## config.mk

```make
export PLATFORM = ihp-sg13g2
export DESIGN_NAME = ag_ps2_rx_flat
export DESIGN_NICKNAME = d
export VERILOG_FILES = /design/src/rtl/ag_ps2_defs.sv /design/src/rtl/ag_ps2_rx_if.sv /design/src/rtl/ag_ps2_rx_fifo.sv /design/src/rtl/ag_ps2_rx.sv /design/src/flat_wrapper.sv
export SDC_FILE = /design/constraint.sdc
export NUM_CORES = 1
export LEC_CHECK = 0
export ABC_CLOCK_PERIOD_IN_PS = 3650
export BUFFER_PORTS_ARGS = -buffer_cell sg13g2_buf_1
export CORE_UTILIZATION = 23
export CTS_CLUSTER_SIZE = 8
export DETAILED_ROUTE_END_ITERATION = 6
export PLACE_DENSITY = 0.35
export SYNTH_ARGS = -nofsm -noshare
export SYNTH_HDL_FRONTEND = slang
export SYNTH_SLANG_ARGS = --single-unit
```

## constraint.sdc

```tcl
create_clock -name clk -period 3.65 [get_ports clk]
set_clock_uncertainty 0.15 [all_clocks]
set_input_delay 0.5475 -clock clk [delete_from_list [all_inputs] [get_ports clk]]
set_output_delay 0.5475 -clock clk [all_outputs]
set_load 0.01 [all_outputs]
```

## src/rtl/ag_ps2_defs.sv

```systemverilog
// Shared definitions for the PS/2 frame receiver: FSM encodings, frame shape
// and the default inactivity timeout.
package ag_ps2_defs;

    typedef enum logic [1:0] {
        ST_IDLE   = 2'd0,
        ST_DATA   = 2'd1,
        ST_PARITY = 2'd2,
        ST_STOP   = 2'd3
    } rx_state_e;

    // start + 8 data + parity + stop
    localparam int FRAME_BITS = 11;

    // 2 ms at the 1 MHz system clock
    localparam int DEF_TIMEOUT = 2000;

    // PS/2 uses odd parity over the data byte plus the parity bit.
    function automatic logic parity_ok(input logic [7:0] data, input logic par);
        return ^{data, par};
    endfunction

endpackage

```

## src/rtl/ag_ps2_rx_if.sv

```systemverilog
// Decoder-facing side of the PS/2 receiver.
//
// Handshake: rx_valid is high while a scan code sits at the FIFO head and
// rx_data holds it; the consumer raises rx_ack for one cycle to pop it.
// A pop happens only on a cycle where rx_valid & rx_ack are both high;
// rx_ack with rx_valid low is ignored by the FIFO but still clears overflow.
// parity_err / frame_err are single-cycle pulses, overflow is sticky.
interface ag_ps2_rx_if;
    logic [7:0] rx_data;
    logic       rx_valid;
    logic       rx_ack;
    logic       parity_err;
    logic       frame_err;
    logic       overflow;
    logic       busy;

    modport master (
        output rx_data, rx_valid, parity_err, frame_err, overflow, busy,
        input  rx_ack
    );

    modport slave (
        input  rx_data, rx_valid, parity_err, frame_err, overflow, busy,
        output rx_ack
    );
endinterface

```

## src/rtl/ag_ps2_rx_fifo.sv

```systemverilog
// Small circular FIFO holding received scan codes until the decoder pops them.
// A push into a full FIFO is accepted only if a pop frees a slot in the same
// cycle; otherwise it is dropped and the caller decides what to flag.
module ag_ps2_fifo #(
    parameter int DEPTH = 4,
    parameter int W     = 8
) (
    input  logic         clk,
    input  logic         reset_n,
    input  logic         push,
    input  logic [W-1:0] din,
    input  logic         pop,
    output logic [W-1:0] dout,
    output logic         empty,
    output logic         full
);
    localparam int PW = $clog2(DEPTH);
    localparam int CW = PW + 1;

    logic [W-1:0]  mem [DEPTH];
    logic [PW-1:0] wr_ptr;
    logic [PW-1:0] rd_ptr;
    logic [CW-1:0] cnt;
    logic          do_pop;
    logic          do_push;

    assign empty   = (cnt == '0);
    assign full    = (cnt == CW'(DEPTH));
    assign do_pop  = pop & ~empty;
    assign do_push = push & (~full | do_pop);
    assign dout    = mem[rd_ptr];

    // Storage array; cleared on reset so the head reads zero when empty.
    always_ff @(posedge clk or negedge reset_n) begin
        if (!reset_n) begin
            for (int i = 0; i < DEPTH; i++) begin
                mem[i] <= '0;
            end
        end else if (do_push) begin
            mem[wr_ptr] <= din;
        end
    end

    // Pointers wrap naturally at DEPTH (power of two); count tracks occupancy.
    always_ff @(posedge clk or negedge reset_n) begin
        if (!reset_n) begin
            wr_ptr <= '0;
            rd_ptr <= '0;
            cnt    <= '0;
        end else begin
            if (do_push) begin
                wr_ptr <= wr_ptr + 1'b1;
            end
            if (do_pop) begin
                rd_ptr <= rd_ptr + 1'b1;
            end
            case ({do_push, do_pop})
                2'b10:   cnt <= cnt + 1'b1;
                2'b01:   cnt <= cnt - 1'b1;
                default: cnt <= cnt;
            endcase
        end
    end

endmodule

```

## src/rtl/ag_ps2_rx.sv

```systemverilog
// PS/2 keyboard frame receiver: detects falling edges of the filtered PS/2
// clock, deserialises start/8 data/parity/stop, validates the frame and
// queues good scan codes for the decoder.
module ag_ps2_rx
    import ag_ps2_defs::*;
#(
    parameter int TIMEOUT = DEF_TIMEOUT,
    parameter int DEPTH   = 4
) (
    input  logic            clk,
    input  logic            reset_n,
    input  logic            ps2_clk,
    input  logic            ps2_data,
    ag_ps2_rx_if.master     rx,
    output rx_state_e       state_dbg
);
    localparam int DATA_BITS = FRAME_BITS - 3;
    localparam int TW        = $clog2(TIMEOUT + 1);

    rx_state_e     state, state_n;
    logic [2:0]    bitcnt, bitcnt_n;
    logic [7:0]    shreg, shreg_n;
    logic          par, par_n;
    logic [TW-1:0] tcnt;
    logic          ps2_clk_q;
    logic          fall;
    logic          timeout;
    logic          push;
    logic          perr_c;
    logic          ferr_c;
    logic          overflow_q;
    logic [7:0]    fifo_dout;
    logic          fifo_empty;
    logic          fifo_full;
    logic          pop_now;

    // Previous PS/2 clock level; idles high so reset never fakes a fall.
    always_ff @(posedge clk or negedge reset_n) begin
        if (!reset_n) begin
            ps2_clk_q <= 1'b1;
        end else begin
            ps2_clk_q <= ps2_clk;
        end
    end

    assign fall    = ps2_clk_q & ~ps2_clk;
    assign timeout = (state != ST_IDLE) && (tcnt == TW'(TIMEOUT - 1));

    // Inactivity counter: restarts on each clock fall and stays at zero in IDLE.
    always_ff @(posedge clk or negedge reset_n) begin
        if (!reset_n) begin
            tcnt <= '0;
        end else if (state == ST_IDLE || fall || timeout) begin
            tcnt <= '0;
        end else begin
            tcnt <= tcnt + 1'b1;
        end
    end

    // FSM state and frame datapath registers.
    always_ff @(posedge clk or negedge reset_n) begin
        if (!reset_n) begin
            state  <= ST_IDLE;
            bitcnt <= '0;
            shreg  <= '0;
            par    <= 1'b0;
        end else begin
            state  <= state_n;
            bitcnt <= bitcnt_n;
            shreg  <= shreg_n;
            par    <= par_n;
        end
    end

    // Next-state decode; a timeout wins over any fall seen in the same cycle.
    always_comb begin
        state_n  = state;
        bitcnt_n = bitcnt;
        shreg_n  = shreg;
        par_n    = par;
        push     = 1'b0;
        perr_c   = 1'b0;
        ferr_c   = 1'b0;
        if (timeout) begin
            state_n = ST_IDLE;
            ferr_c  = 1'b1;
        end else if (fall) begin
            case (state)
                ST_IDLE: begin
                    // A high data line here is a glitch, not a start bit.
                    if (!ps2_data) begin
                        state_n  = ST_DATA;
                        bitcnt_n = '0;
                    end
                end
                ST_DATA: begin
                    shreg_n  = {ps2_data, shreg[7:1]};
                    bitcnt_n = bitcnt + 1'b1;
                    if (bitcnt == 3'(DATA_BITS - 1)) begin
                        state_n = ST_PARITY;
                    end
                end
                ST_PARITY: begin
                    par_n   = ps2_data;
                    state_n = ST_STOP;
                end
                ST_STOP: begin
                    // A bad stop bit masks any parity problem.
                    if (!ps2_data) begin
                        ferr_c = 1'b1;
                    end else if (!parity_ok(shreg, par)) begin
                        perr_c = 1'b1;
                    end else begin
                        push = 1'b1;
                    end
                    state_n = ST_IDLE;
                end
                default: state_n = ST_IDLE;
            endcase
        end
    end

    ag_ps2_fifo #(
        .DEPTH (DEPTH),
        .W     (8)
    ) u_fifo (
        .clk     (clk),
        .reset_n (reset_n),
        .push    (push),
        .din     (shreg),
        .pop     (rx.rx_ack),
        .dout    (fifo_dout),
        .empty   (fifo_empty),
        .full    (fifo_full)
    );

    assign pop_now = rx.rx_ack & ~fifo_empty;

    // Sticky overflow: set when a good code is dropped, cleared by any ack.
    always_ff @(posedge clk or negedge reset_n) begin
        if (!reset_n) begin
            overflow_q <= 1'b0;
        end else if (push && fifo_full && !pop_now) begin
            overflow_q <= 1'b1;
        end else if (rx.rx_ack) begin
            overflow_q <= 1'b0;
        end
    end

    assign rx.rx_data    = fifo_dout;
    assign rx.rx_valid   = ~fifo_empty;
    assign rx.parity_err = perr_c;
    assign rx.frame_err  = ferr_c;
    assign rx.overflow   = overflow_q;
    assign rx.busy       = (state != ST_IDLE);
    assign state_dbg     = state;

endmodule

```

## src/flat_wrapper.sv

```systemverilog
// flat-port wrapper written by rule: the top's interface ports become plain ports
module ag_ps2_rx_flat import ag_ps2_defs::*;
#(
    parameter int TIMEOUT = DEF_TIMEOUT,
    parameter int DEPTH   = 4
)
  (clk, reset_n, ps2_clk, ps2_data, state_dbg, rx_rx_data, rx_rx_valid, rx_parity_err, rx_frame_err, rx_overflow, rx_busy, rx_rx_ack);
  ag_ps2_rx_if rx_i ();
  input  logic clk;
  input  logic reset_n;
  input  logic ps2_clk;
  input  logic ps2_data;
  output rx_state_e state_dbg;
  output wire logic [$bits(rx_i.rx_data)-1:0] rx_rx_data;
  output wire logic [$bits(rx_i.rx_valid)-1:0] rx_rx_valid;
  output wire logic [$bits(rx_i.parity_err)-1:0] rx_parity_err;
  output wire logic [$bits(rx_i.frame_err)-1:0] rx_frame_err;
  output wire logic [$bits(rx_i.overflow)-1:0] rx_overflow;
  output wire logic [$bits(rx_i.busy)-1:0] rx_busy;
  input wire logic [$bits(rx_i.rx_ack)-1:0] rx_rx_ack;
  assign rx_rx_data = rx_i.rx_data;
  assign rx_rx_valid = rx_i.rx_valid;
  assign rx_parity_err = rx_i.parity_err;
  assign rx_frame_err = rx_i.frame_err;
  assign rx_overflow = rx_i.overflow;
  assign rx_busy = rx_i.busy;
  assign rx_i.rx_ack = rx_rx_ack;
  ag_ps2_rx #(.TIMEOUT(TIMEOUT), .DEPTH(DEPTH)) u_core (.clk(clk), .reset_n(reset_n), .ps2_clk(ps2_clk), .ps2_data(ps2_data), .rx(rx_i), .state_dbg(state_dbg));
endmodule
```

## ihp-sg13g2_excerpts/config.mk

```make
# From ihp-sg13g2/config.mk (excerpt)
# A value set with ?= is a default, which the design's own settings replace.
export DONT_USE_CELLS += \
sg13g2_lgcp_1 \
sg13g2_sighold \
sg13g2_slgcp_1 \
sg13g2_dfrbp_2
export IO_PLACER_V ?= Metal2
export IO_PLACER_H ?= Metal3
export CORE_MARGIN ?= 17.5
export PLACE_DENSITY ?= 0.65
export MIN_ROUTING_LAYER    ?= Metal2
export MAX_ROUTING_LAYER    ?= Metal5
```

## ihp-sg13g2_excerpts/tech.lef

```lef
# From ihp-sg13g2/lef/sg13g2_tech.lef (excerpt)
LAYER Metal2
  TYPE ROUTING ;
  DIRECTION VERTICAL ;
  PITCH 0.48 ;
  WIDTH 0.20 ;
END Metal2
LAYER Metal3
  TYPE ROUTING ;
  DIRECTION HORIZONTAL ;
  PITCH 0.42 ;
  WIDTH 0.20 ;
END Metal3
LAYER Metal4
  TYPE ROUTING ;
  DIRECTION VERTICAL ;
  PITCH 0.48 ;
  WIDTH 0.20 ;
END Metal4
LAYER Metal5
  TYPE ROUTING ;
  DIRECTION HORIZONTAL ;
  PITCH 0.42 ;
  WIDTH 0.20 ;
END Metal5
# From ihp-sg13g2/lef/sg13g2_stdcell.lef (excerpt)
SITE CoreSite
  CLASS CORE ;
  SIZE 0.48 BY 3.78 ;
END CoreSite
```

## ihp-sg13g2_excerpts/setRC.tcl

```tcl
# From ihp-sg13g2/setRC.tcl (excerpt)
# kohm/um and pF/um, for estimates until the routed wires are extracted.
set_layer_rc -layer Metal2 -resistance 2.53519E-03 -capacitance 1.69121E-04
set_layer_rc -layer Metal3 -resistance 1.54329E-03 -capacitance 1.82832E-04
set_layer_rc -layer Metal4 -resistance 6.31424E-04 -capacitance 1.66454E-04
set_layer_rc -layer Metal5 -resistance 6.84051E-04 -capacitance 8.57431E-05
set_wire_rc -signal -resistance 2.07259E-03 -capacitance 1.73072E-04
set_wire_rc -clock -resistance 2.48603E-03 -capacitance 1.44812E-04
```

## ihp-sg13g2_excerpts/cells.lib

```liberty
/* Parts of the Liberty data used for synthesis and timing (excerpt, values as in the source).
   Cells: for some kinds of gate, the type with the most instances after synthesis (run 1). Some
   cells of the worst setup path after layout (run 1) are included. Delay tables are given for some
   arcs of that path. Of an arc's conditions, only those that set its delay on the path are kept.
   Everything else is left out. */
/* ihp-sg13g2/lib/sg13g2_stdcell_typ_1p20V_25C.lib */
library (sg13g2_stdcell_typ_1p20V_25C) {
  delay_model : table_lookup;
  capacitive_load_unit (1,pf);
  leakage_power_unit : "1pW";
  time_unit : "1ns";
  voltage_unit : "1V";
  input_threshold_pct_fall : 50;
  input_threshold_pct_rise : 50;
  nom_temperature : 25;
  nom_voltage : 1.2;
  output_threshold_pct_fall : 50;
  output_threshold_pct_rise : 50;
  slew_lower_threshold_pct_fall : 20;
  slew_lower_threshold_pct_rise : 20;
  slew_upper_threshold_pct_fall : 80;
  slew_upper_threshold_pct_rise : 80;
  operating_conditions (sg13g2_stdcell_typ_1p20V_25C) {
    process : 1;
    temperature : 25;
    voltage : 1.2;
  }
  lu_table_template (TIMING_DELAY_7x7ds1) {
    variable_1 : input_net_transition;
    variable_2 : total_output_net_capacitance;
  }
  cell (sg13g2_dfrbpq_1) {
    area : 48.9888;
    cell_leakage_power : 510.516;
    pin (Q) {
      direction : "output";
      function : "IQ";
    }
    pin (CLK) {
      direction : "input";
      capacitance : 0.00276968;
    }
    pin (D) {
      direction : "input";
      capacitance : 0.00141962;
    }
    pin (RESET_B) {
      direction : "input";
      capacitance : 0.00508666;
    }
    ff (IQ,IQN) {
      clear : "RESET_B'";
      clocked_on : "CLK";
      next_state : "D";
    }
  }
  cell (sg13g2_mux2_1) {
    area : 18.144;
    cell_leakage_power : 246.339;
    pin (X) {
      direction : "output";
      function : "(!S*A0)+(S*A1)";
      timing () {
        related_pin : "S";
        timing_sense : positive_unate;
        timing_type : combinational;
        when : "(!A0 * A1)";
        cell_fall (TIMING_DELAY_7x7ds1) {
          index_1 ("0.0186, 0.0966, 0.174, 0.3294, 0.6408, 1.263, 2.5074");
          index_2 ("0.001, 0.0234, 0.039, 0.0648, 0.108, 0.18, 0.3");
          values ( \
            "0.108231, 0.174103, 0.210186, 0.268315, 0.364718, 0.52482, 0.791297", \
            "0.13872, 0.20482, 0.241274, 0.299409, 0.395742, 0.555853, 0.822246", \
            "0.160688, 0.228133, 0.264794, 0.323126, 0.419581, 0.579726, 0.846489", \
            "0.194421, 0.265247, 0.302119, 0.360774, 0.4575, 0.617735, 0.884337", \
            "0.242293, 0.319649, 0.357619, 0.416473, 0.513441, 0.673999, 0.940927", \
            "0.305747, 0.394415, 0.434667, 0.494957, 0.591891, 0.752426, 1.01931", \
            "0.392534, 0.498699, 0.543199, 0.606752, 0.705641, 0.86717, 1.13446" \
          );
        }
      }
    }
    pin (A0) {
      direction : "input";
      capacitance : 0.00278055;
    }
    pin (A1) {
      direction : "input";
      capacitance : 0.00288461;
    }
    pin (S) {
      direction : "input";
      capacitance : 0.00505031;
    }
  }
  cell (sg13g2_nand2_1) {
    area : 7.2576;
    cell_leakage_power : 81.2456;
    pin (Y) {
      direction : "output";
      function : "!(A*B)";
    }
    pin (A) {
      direction : "input";
      capacitance : 0.00288593;
    }
    pin (B) {
      direction : "input";
      capacitance : 0.00297812;
    }
  }
  cell (sg13g2_nand3_1) {
    area : 9.072;
    pin (Y) {
      direction : "output";
      function : "!(A*B*C)";
      timing () {
        related_pin : "C";
        timing_sense : negative_unate;
        timing_type : combinational;
        cell_fall (TIMING_DELAY_7x7ds1) {
          index_1 ("0.0186, 0.0966, 0.174, 0.3294, 0.6408, 1.263, 2.5074");
          index_2 ("0.001, 0.0234, 0.039, 0.0648, 0.108, 0.18, 0.3");
          values ( \
            "0.0571511, 0.192513, 0.285443, 0.439264, 0.696317, 1.12471, 1.839", \
            "0.0828929, 0.223763, 0.317191, 0.471129, 0.728545, 1.15743, 1.87152", \
            "0.099889, 0.250183, 0.344842, 0.499122, 0.756678, 1.18554, 1.8998", \
            "0.123249, 0.295429, 0.395541, 0.55316, 0.811579, 1.24064, 1.95658", \
            "0.153729, 0.37037, 0.482429, 0.65214, 0.919915, 1.35218, 2.06685", \
            "0.191117, 0.4857, 0.621321, 0.817591, 1.11162, 1.56554, 2.29138", \
            "0.248953, 0.650458, 0.832689, 1.07665, 1.42319, 1.93123, 2.70611" \
          );
        }
      }
    }
    pin (A) {
      direction : "input";
      capacitance : 0.00287977;
    }
    pin (B) {
      direction : "input";
      capacitance : 0.00300949;
    }
    pin (C) {
      direction : "input";
      capacitance : 0.00297917;
    }
  }
  cell (sg13g2_nor2_1) {
    area : 7.2576;
    cell_leakage_power : 82.9235;
    pin (Y) {
      direction : "output";
      function : "!(A+B)";
    }
    pin (A) {
      direction : "input";
      capacitance : 0.00304068;
    }
    pin (B) {
      direction : "input";
      capacitance : 0.00291906;
    }
  }
  cell (sg13g2_nor2_2) {
    area : 10.8864;
    pin (Y) {
      direction : "output";
      function : "!(A+B)";
      timing () {
        related_pin : "A";
        timing_sense : negative_unate;
        timing_type : combinational;
        cell_rise (TIMING_DELAY_7x7ds1) {
          index_1 ("0.0186, 0.0966, 0.174, 0.3294, 0.6408, 1.263, 2.5074");
          index_2 ("0.001, 0.0234, 0.039, 0.0648, 0.108, 0.18, 0.3");
          values ( \
            "0.0393946, 0.106203, 0.15156, 0.226241, 0.351065, 0.55913, 0.905332", \
            "0.0627281, 0.136898, 0.183051, 0.258155, 0.383367, 0.591488, 0.938075", \
            "0.0745904, 0.16073, 0.209575, 0.286174, 0.411712, 0.620061, 0.966714", \
            "0.0886413, 0.198483, 0.254663, 0.338018, 0.468399, 0.678387, 1.02547", \
            "0.103554, 0.253653, 0.325128, 0.424193, 0.570256, 0.792368, 1.14477", \
            "0.12346, 0.326083, 0.422011, 0.551189, 0.728166, 0.984079, 1.36435", \
            "0.151259, 0.4223, 0.551574, 0.725507, 0.961217, 1.27751, 1.72753" \
          );
        }
      }
    }
    pin (A) {
      direction : "input";
      capacitance : 0.00580332;
    }
    pin (B) {
      direction : "input";
      capacitance : 0.00560432;
    }
  }
  cell (sg13g2_xnor2_1) {
    area : 14.5152;
    cell_leakage_power : 194.767;
    pin (Y) {
      direction : "output";
      function : "!(A^B)";
    }
    pin (A) {
      direction : "input";
      capacitance : 0.00562179;
    }
    pin (B) {
      direction : "input";
      capacitance : 0.00508831;
    }
  }
}
```

* Use of the excerpt's cells after synthesis (run 1) *
cells by type
  library cell                   number  area (um^2)
  dfrbpq_1                       66      3,233.3
  mux2_1                         41      743.9
  nor2_1                         17      123.4
  xnor2_1                        14      203.2
  nand2_1                        13      94.3
  nand3_1                        7       63.5
  nor2_2                         1       10.9
  types not in the excerpt (27)  92      1,250.1
  all cells                      251     5,722.6

* Worst setup path after layout (run 1), arc by arc *
With extracted wires. A load is pins plus wire; the timer also models wire resistance, so a delay can differ from the table's value at that load.

start of the path
  kind = in2reg
  input arrival = 0.5475 ns

arc by arc
  library cell  pins   edge in and out  input wire delay (ns)  slew at the input (ns)  load capacitance (pF)  cell delay (ns)  output arrival (ns)
  buf_1         A->X   fall->fall       0.0000                 0.0001                  0.0128                 0.0738           0.6213
  nor2_2        A->Y   fall->rise       0.0001                 0.0477                  0.0122                 0.0828           0.7043
  nand4_1       D->Y   rise->fall       0.0001                 0.0681                  0.0129                 0.1950           0.8994
  a221oi_1      C1->Y  fall->rise       0.0002                 0.1801                  0.0038                 0.1330           1.0325
  mux2_1        A1->X  rise->rise       0.0000                 0.1158                  0.0370                 0.2258           1.2583
  and2_2        A->X   rise->rise       0.0007                 0.1585                  0.0277                 0.1858           1.4448
  nand3_1       C->Y   rise->fall       0.0003                 0.0746                  0.0703                 0.4933           1.9384
  mux2_1        S->X   fall->fall       0.0030                 0.5844                  0.0018                 0.2362           2.1777

at the end point
  arrival = 2.1777 ns
  data required time = 3.6708 ns
  path slack = 1.4932 ns

==> impl_metrics.yaml, run 1 <==
pwr:
  power_density_nw_per_um2: 391
  switching_share_pct: 20.6
  ir_worst_vdd_v: 0.00271
  p_comb_share_pct: 15.2
  internal-power_uw: 2070
  p_clk_share_pct: 35.8
  seq_power_share_pct: 49.0
  power.switching_uw: 537
  leakage_uw: 1.15
clocking:
  clk_pin_slew_ns: 0.03
  holdBufCountCts: 0
  cts_resized: 0
  clock_sinks: 66
  h-tree-depth: 4
  clk_latency_ns: 0.29
  clock_tree.root_cell: "buf_8"
  clk_path_buf_depth: 2
  cts_tree: "built"
  cts_buffers: 17
  cts_setup_buffers: 0
floorplanning:
  die_x_um: 193
  fp-row-count: 41
  nWellTaps: 0
  design.core.area_um2: 24400
  dieArea_um2: 37100
  ios: 20
  die_y_um: 193
  start_util_pct: 23.5
final_layout:
  stdcell_count: 307
  nFillCells: 1608
  n_antenna_cell: 0
  final_nets: 300
  drive_above_1_share_pct: 8.14
  syn2layout_area_growth_pct: 16.5
global_route:
  grt_pass1_wl_um: 14200
  grt_usage_pct: 3.53
  grt_max_degree: 17
  globalRouteOverflowTotal: 0
  antenna_found_initial: 0
  grt_pass1_vias: 2116
sta:
  hold_viol: 0
  min_period_ns: 2.16
  slew_headroom_pct: 76.7
  drv_fanout: 1
  setup_tns_ns: 0
  setup_viol: 0
  tightest_slew_ns: 0.584
  max_freq_mhz: 464
  finalMaxSlewViolations: 0
  fin_crit_sh_pct: 59.1
  rsz0062_at_grt: "no"
yosys:
  synth_area_um2: 5720
  ys_warn_count: 1
  postSynthCellCount: 251
  synthTopCellsByArea: "dfrbpq_1 57%, mux2_1 13%, mux4_1 5.3%"
  synth_cell_type_count: 34
  avgSynthCellArea_um2: 22.8
  synth_seq_cells: 66
  ys_seq_area_share_pct: 56.5
  yosysTopAreaCell: "dfrbpq_1"
  synth_fp_nets: 256
  synth.top_cell.area_share_pct: 56.5
critical_path:
  start_kind: "input port"
  worstSetupPathType: "in -> reg"
  crit_path_start: "ps2_clk"
  slowest_stage: "nand3_1"
  crit_family: "simple AND/OR/NAND/NOR gates"
  worstPathCellList: "buf_1 > nor2_2 > nand4_1 > a221oi_1 > mux2_1 > and2_2 > nand3_1 > mux2_1"
  path_common_cell: "mux2_1"
  critPathMaxFanout: 8
  r2r_slack_ns: 1.52
  r2r_cells: 7
  cp_slowest_stage_delay_ns: 0.49
  cp.required_ns: 3.67
  worst_ep_arrival_time_ns: 2.18
  worstReg2RegStart: "u_core.shreg[4]"
  critPathCaptureType: "flip-flop"
  path_buf_inv: 1
  r2r_end: "u_core.u_fifo.mem[7]"
run_status:
  status: "finished, violations left"
  violations: "max-fanout violations"
route:
  ant_nets: 0
  drcViolationCount: 0
  vias_per_cell: 6.26
  wl_per_cell_um: 29.4
  routed-via-count: 1921
  drt-total-wl_um: 9030
  drt_iter0_markers: 54
  first_pass_iters: 4
worst_hold_path:
  worstHoldPathType: "reg -> reg"
  hold_depth: 1
  hold_start: "u_core.u_fifo.rd_ptr[1]"
  worst_hold_path.endpoint: "u_core.u_fifo.rd_ptr[1]"
placed_design:
  placed_cells: 276
  gp_congestion: 0.459
  hpwl_um: 6500
  io_buffers: 19
run:
  maxCapViolations: 0
==> through the flow <==
stage               power, uW  hold WS (ns)  cell area (um^2)  worst slack (ns)  utilization [%]
floorplan                1580         0.131              5720              1.79                -
global placement         1700         0.123              5840              1.18             23.9
detailed placement       1690         0.125              5840              1.12             23.9
CTS                      2640         0.133              6670              1.45             27.3
global route             2720         0.158              6670              1.26             27.3
finish                   2610         0.130              6670              1.49             27.3
==> sequential cells by signal (all words and copies together) (netlist names) <==
| register | cells |
|---|---|
| u_core.state_dbg | 2 |
| u_core.shreg | 8 |
| u_core.tcnt | 11 |
| u_core.bitcnt | 3 |
| u_core.rx.overflow | 1 |
| u_core.u_fifo.wr_ptr | 2 |
| u_core.u_fifo.rd_ptr | 2 |
| u_core.u_fifo.cnt | 3 |
| u_core.par | 1 |
| u_core.u_fifo.mem | 32 |
| u_core.ps2_clk_q | 1 |
==> cell type report <==
cell class	count	area (um^2)	share of cell area [%]
sequential	66	3230	48.5
timing repair buffer	36	261	3.92
multi-input combinational	168	2310	34.7
clock buffer	17	749	11.2
clock inverter	14	76.2	1.14
inverter	6	32.7	0.490
==> cells in the final DEF, fill, tap and decap left out, types with 4 or more instances in the layout <==
master,instances
a21oi_1,6
a221oi_1,4
buf_1,36
buf_16,16
dfrbpq_1,66
inv_1,20
mux2_1,41
mux4_1,8
nand2_1,13
nand2b_1,8
nand3_1,7
nand3b_1,4
nor2_1,17
nor2b_1,5
nor3_1,5
o21ai_1,6
xnor2_1,14
xor2_1,8
==> cell families (layout without fill, tap and decap cells) <==
family | Yosys count | after routing | share of synthesized area (%)
AND/OR/NAND/NOR | 77 | 77 | 12.4
buffers and inverters | 17 | 73 | 3.08
AO/OA/AOI/OAI | 17 | 17 | 3.11
XOR/XNOR | 22 | 22 | 5.58
flip-flops | 66 | 66 | 56.5
multiplexers | 52 | 52 | 19.4
==> per-layer routing <==
metal | wire length, um | part of all wire [%] | global-route usage (%)
Metal2 | 4460 | 49 | 7.83
Metal3 | 4470 | 50 | 6.38
Metal4 | 92 | 1.0 | 0
Metal5 | 0 | 0 | 0
==> power by group through the flow <==
| stage | logic, uW | registers, uW | clock network (uW) |
|---|---|---|---|
| 2_1_floorplan | 327 | 1250 | 0 |
| 3_3_place_gp | 402 | 1290 | 0 |
| 3_5_place_dp | 401 | 1290 | 0 |
| 4_1_cts | 405 | 1280 | 955 |
| 5_1_grt | 437 | 1300 | 987 |
| 6_report | 396 | 1280 | 935 |
==> how the worst max path moves through the flow <==
stage	end	cells past startpoint	slack, ns
2_1_floorplan	u_core.u_fifo.mem[10]	10	1.79
3_3_place_gp	u_core.u_fifo.mem[15]	8	1.18
3_5_place_dp	u_core.u_fifo.mem[7]	8	1.12
4_1_cts	u_core.u_fifo.mem[5]	7	1.45
5_1_grt	u_core.u_fifo.mem[3]	8	1.26
6_report	u_core.u_fifo.mem[7]	8	1.49
==> cells in the mapped netlist (all sizes together) <==
master / n
nor2b: 5
and2: 4
nand4: 2
a22oi: 1
or3: 2
buf: 11
o21ai: 6
nand3: 7
mux4: 8
inv: 6
dfrbpq: 66
a221oi: 4
a21oi: 6
nor4: 2
nor3: 5
mux2: 44
xor2: 8
nand2: 14
nand3b: 4
or2: 3
xnor2: 14
or4: 1
nand2b: 8
nor2: 18
and4: 2
Note: power is estimated with default switching activity, not from simulation.
==> inputs of run 2 (changes only) <==
- ABC_CLOCK_PERIOD_IN_PS: 3650 -> 2200
- clock period: 3.65 -> 2.2 ns (I/O delays scaled with it)
==> run 2 against run 1 <==
  * The run still ends with max-fanout violations unresolved
  * Hold slack lost 0.093 ns
  * Global-route usage grew 0.28 points
  * Power grew 66%
  * Sequential share of layout area shrank 0.33 points
  * Clock power grew 66%
  * Sequential cell count is the same
  * Count of clock-buffer cells in the layout is the same
  * Critical endpoint is now u_core.u_fifo.mem[5]
  * Largest power group unchanged
  * Highest routed layer unchanged
==> impl_metrics.yaml, run 2 (same netlist as run 1, synthesis figures left out) <==
clocking:
  cts_buffers: 17
  cts_resized: 0
  clock_sinks: 66
  holdBufCountCts: 0
  clk_pin_slew_ns: 0.03
  cts_setup_buffers: 0
  clock_tree.root_cell: "buf_8"
  clk_latency_ns: 0.29
  cts_tree: "built"
  clk_path_buf_depth: 2
  h-tree-depth: 4
critical_path:
  cp.depth: 8
  path_buf_inv: 1
  worst_ep_arrival_time_ns: 1.88
  crit_family: "simple AND/OR/NAND/NOR gates"
  start_kind: "flip-flop"
  cp.required_ns: 2.23
  cp_slowest_stage_delay_ns: 0.29
  path_common_cell: "mux2_1"
  critPathCaptureType: "flip-flop"
  worstPathCellList: "and4_2 > and4_1 > a221oi_1 > mux2_1 > and2_2 > nand3_1 > buf_1 > mux2_1"
  critPathMaxFanout: 8
  worstSetupPathType: "reg -> reg"
  r2r_cells: 8
  slowest_stage: "buf_1"
final_layout:
  regMostFlops: "u_core.u_fifo.mem"
  final_common_cell: "dfrbpq_1"
  largest_reg_flops: 32
  n_antenna_cell: 0
  design_area_um2: 6710
  reg_top3: "u_core.u_fifo.mem x32, u_core.tcnt x11, u_core.shreg x8"
  final_cell_mix: "66 x dfrbpq_1, 41 x mux2_1, 41 x buf_1"
  drive_above_1_share_pct: 8.31
  fin_util_pct: 27.5
  final_nets: 306
  syn2layout_area_growth_pct: 17.3
floorplanning:
  design.core.area_um2: 24400
  fp-row-count: 41
  nWellTaps: 0
  die_x_um: 193
  dieArea_um2: 37100
  start_util_pct: 23.5
  die_y_um: 193
  ios: 20
pwr:
  internal-power_uw: 3430
  p_clk_share_pct: 35.8
  p_comb_share_pct: 15.4
  switching_share_pct: 20.7
  seq_power_share_pct: 48.8
  finalPower_uw: 4330
  ir_worst_vdd_v: 0.00330
  power.switching_uw: 898
  leakage_uw: 1.14
  power_density_nw_per_um2: 646
sta:
  holdWs_ns: 0.0368
  tightest_slew_ns: 0.337
  hold_viol: 0
  min_period_ns: 1.86
  slew_headroom_pct: 86.6
  drv_fanout: 1
  rsz0062_at_grt: "no"
  setup_tns_ns: 0
  fin_crit_sh_pct: 84.5
  finalMaxSlewViolations: 0
  setup_viol: 0
  max_freq_mhz: 538
worst_hold_path:
  hold_depth: 2
  worstHoldPathType: "in -> reg"
run_status:
  violations: "max-fanout violations"
  status: "finished, violations left"
global_route:
  grt_usage_pct: 3.81
  antenna_found_initial: 0
  grt_max_degree: 17
  grt_pass1_wl_um: 15200
  globalRouteOverflowTotal: 0
  grt_pass1_vias: 2289
placed_design:
  dpl-instance-area_um2: 5890
  io_buffers: 19
  gp_congestion: 0.459
  hpwl_um: 6670
route:
  drcViolationCount: 0
  drt-total-wl_um: 9480
  vias_per_cell: 6.35
  routed-via-count: 1986
  drt_iter0_markers: 47
  ant_nets: 0
  wl_per_cell_um: 30.3
  first_pass_iters: 4
run:
  maxCapViolations: 0
==> run 2: changes by cell type in the layout (fill, tap and decap cells not counted) <==
cell   delta
buf_1     +5
buf_2     +1
==> run 2: final timing paths <==
kind,startpoint,to,slack (ns)
setup / recovery,u_core.tcnt[0],u_core.u_fifo.mem[5],0.34
hold / removal,ps2_clk,u_core.ps2_clk_q,0.04
setup reg to reg,u_core.tcnt[0],u_core.u_fifo.mem[5],0.34
hold reg to reg,u_core.u_fifo.rd_ptr[1],u_core.u_fifo.rd_ptr[1],0.13
max in group asynchronous,reset_n,u_core.u_fifo.mem[15],1.11
min in group asynchronous,reset_n,u_core.shreg[7],0.21
==> run 2: per-layer routing <==
| layer | routed length [um] | up-vias | share of wire [%] | global-route usage [%] |
|---|---|---|---|---|
| Metal1 | - | 1060 | - | - |
| Metal2 | 4540 | 916 | 48 | 8.18 |
| Metal3 | 4920 | 10 | 52 | 7.11 |
| Metal4 | 24 | 0 | 0.25 | 0 |
| Metal5 | 0 | - | 0 | 0 |
==> run 2: power groups by stage <==
stage | logic [uW] | registers [uW] | clock network [uW]
after detailed placement | 680 | 2140 | 0
after floorplan | 543 | 2070 | 0
after global placement | 684 | 2130 | 0
after global routing | 744 | 2150 | 1640
final | 668 | 2110 | 1550
after CTS | 685 | 2120 | 1580
==> run 2: per-stage QoR <==
stage / setup WS [ns] / std cells
floorplan: 0.561 / 251
global placement: 0.293 / 282
detailed placement: 0.259 / 282
CTS: 0.307 / 313
global route: 0.181 / 313
finish: 0.341 / 313
==> run 2: cell type report <==
class                   count  area [um^2]
multi-input cells         168         2310
clock buffers              17          749
fillers                  1634        17700
clock inverters            14         76.2
inverters                   6         32.7
flip-flops and latches     66         3230
repair buffers             42          307
==> run 2: worst reg2reg max path: stages, from the launching register on <==
cell      delay, ns
dfrbpq_1       0.22
and4_2         0.21
and4_1         0.21
a221oi_1       0.10
mux2_1         0.15
and2_2         0.12
nand3_1        0.05
buf_1          0.29
mux2_1         0.23
==> inputs of run 3 (changes only) <==
- ABC_CLOCK_PERIOD_IN_PS: 2200 -> 1800
- clock period: 2.2 -> 1.8 ns (I/O delays scaled with it)
==> run 3 against run 2 <==
  * The flow still finishes with violations (max-fanout violations)
  * Clock power grew 23%
  * First-iteration DRC count rose by 11%
  * Count of clock-buffer cells in the layout stayed put
  * Combinational power up 43%
  * Via count is 1.0% lower
  * Critical path depth decreased by 3
  * Design area is 2.6% higher
  * Register-to-register slack got worse by 0.21 ns
  * Hold slack better by 0.057 ns
  * Critical path type is now reg -> out
  * Critical endpoint is now rx_frame_err
==> impl_metrics.yaml, run 3 (same netlist as run 1, synthesis figures left out) <==
clocking:
  cts_tree: "built"
  clk_path_buf_depth: 2
  clk_latency_ns: 0.29
  clk_pin_slew_ns: 0.03
  cts_buffers: 17
  h-tree-depth: 4
  clock_sinks: 66
  clock_tree.root_cell: "buf_8"
run:
  maxCapViolations: 0
pwr:
  p_comb_share_pct: 17.8
  power_density_nw_per_um2: 779
  ir_worst_vdd_v: 0.00957
  power.switching_uw: 1110
  p_clk_share_pct: 35.4
  seq_power_share_pct: 46.8
  leakage_uw: 1.14
  switching_share_pct: 20.8
  internal-power_uw: 4250
sta:
  rsz0062_at_grt: "no"
  max_freq_mhz: 598
  setup_tns_ns: 0
  tightest_slew_ns: 0.276
  min_period_ns: 1.67
  fin_crit_sh_pct: 92.9
  setup_viol: 0
  slew_headroom_pct: 89.0
  finalMaxSlewViolations: 0
  setup_ws_ns: 0.128
  hold_viol: 0
  drv_fanout: 1
floorplanning:
  start_util_pct: 23.5
  die_x_um: 193
  fp-row-count: 41
  die_y_um: 193
  nWellTaps: 0
  dieArea_um2: 37100
  design.core.area_um2: 24400
  ios: 20
critical_path:
  cp.required_ns: 1.38
  start_kind: "flip-flop"
  critPathMaxFanout: 5
  worstSetupPathType: "reg -> out"
  critPathCaptureType: "output port"
  path_buf_inv: 1
  worstPathCellList: "and4_2 > and4_1 > and2_2 > or2_1 > buf_1"
  slowest_stage: "and4_2"
  cp_slowest_stage_delay_ns: 0.22
  worst_ep_arrival_time_ns: 1.25
  crit_family: "simple AND/OR/NAND/NOR gates"
final_layout:
  n_antenna_cell: 0
  drive_above_1_share_pct: 12.0
  final_common_cell: "dfrbpq_1"
  regMostFlops: "u_core.u_fifo.mem"
  final_cell_mix: "66 x dfrbpq_1, 42 x buf_1, 41 x mux2_1"
  final_nets: 319
  largest_reg_flops: 32
  syn2layout_area_growth_pct: 20.4
  reg_top3: "u_core.u_fifo.mem x32, u_core.tcnt x11, u_core.shreg x8"
global_route:
  grt_usage_pct: 3.76
  grt_max_degree: 17
  globalRouteOverflowTotal: 0
  grt_pass1_wl_um: 15000
  grt_pass1_vias: 2247
  antenna_found_initial: 0
placed_design:
  place_worst_setup_slack_ns: 0.0827
  gp_congestion: 0.459
  io_buffers: 19
  hpwl_um: 6750
route:
  ant_nets: 0
  wl_metal3_um: 4900
  routed-via-count: 1966
  drt-total-wl_um: 9410
  wl_per_cell_um: 28.9
  vias_per_cell: 6.03
  first_pass_iters: 4
  drt_iter0_markers: 52
  route.metal4.wl_um: 29
  highest_layer: "Metal4"
  routedLengthmetal2_um: 4480
  drcViolationCount: 0
worst_hold_path:
  worstHoldPathType: "in -> reg"
run_status:
  violations: "max-fanout violations"
  status: "finished, violations left"
run 3: cell type report:
cell class                 count  area, um^2
timing repair buffer          55         477
sequential                    66        3230
fill                        1607       17500
multi-input combinational    168        2320
clock inverter                14        76.2
inverter                       6        32.7
clock buffer                  17         749
run 3: path summary, 6_finish.rpt:
check	start	to	slack (ns)	depth (start not counted)
max	u_core.tcnt[1]	rx_frame_err	0.13	5
min	ps2_clk	u_core.ps2_clk_q	0.09	2
max reg2reg	u_core.tcnt[1]	u_core.shreg[2]	0.13	7
min reg2reg	u_core.rx.overflow	u_core.rx.overflow	0.14	2
max in group asynchronous	reset_n	u_core.shreg[5]	0.89	3
min in group asynchronous	reset_n	u_core.tcnt[4]	0.24	1
run 3: metrics by stage:
step           power, uW  utilization [%]  hold WS (ns)  area, um^2  cells
2_1_floorplan       3200                -         0.131        5720    251
3_3_place_gp        3490             24.6         0.135        6010    291
3_5_place_dp        3490             24.6         0.135        6010    291
4_1_cts             5420             28.1        0.0890        6850    323
5_1_grt             5610             28.2        0.0923        6890    326
6_report            5360             28.2        0.0940        6890    326
run 3: power groups by stage:
stage                     Clock [uW]  Combinational [uW]  Sequential [uW]
after global placement             0                 952             2540
after detailed placement           0                 952             2530
final                           1900                 954             2510
after CTS                       1940                 958             2520
after floorplan                    0                 663             2530
after global routing            2000                1070             2540
run 3: per-layer routing:
layer	global-route usage, %	up-vias
Metal1	-	1088
Metal2	7.73	870
Metal3	7.30	8
Metal4	0	0
Metal5	0	-
run 3: what timing repair did:
action | CTS | global route
hold endpoints to repair | 1 | 0
setup endpoints to repair | 0 | 37
resized for setup | 0 | 4
setup buffers | 0 | 4
hold buffers | 1 | 0
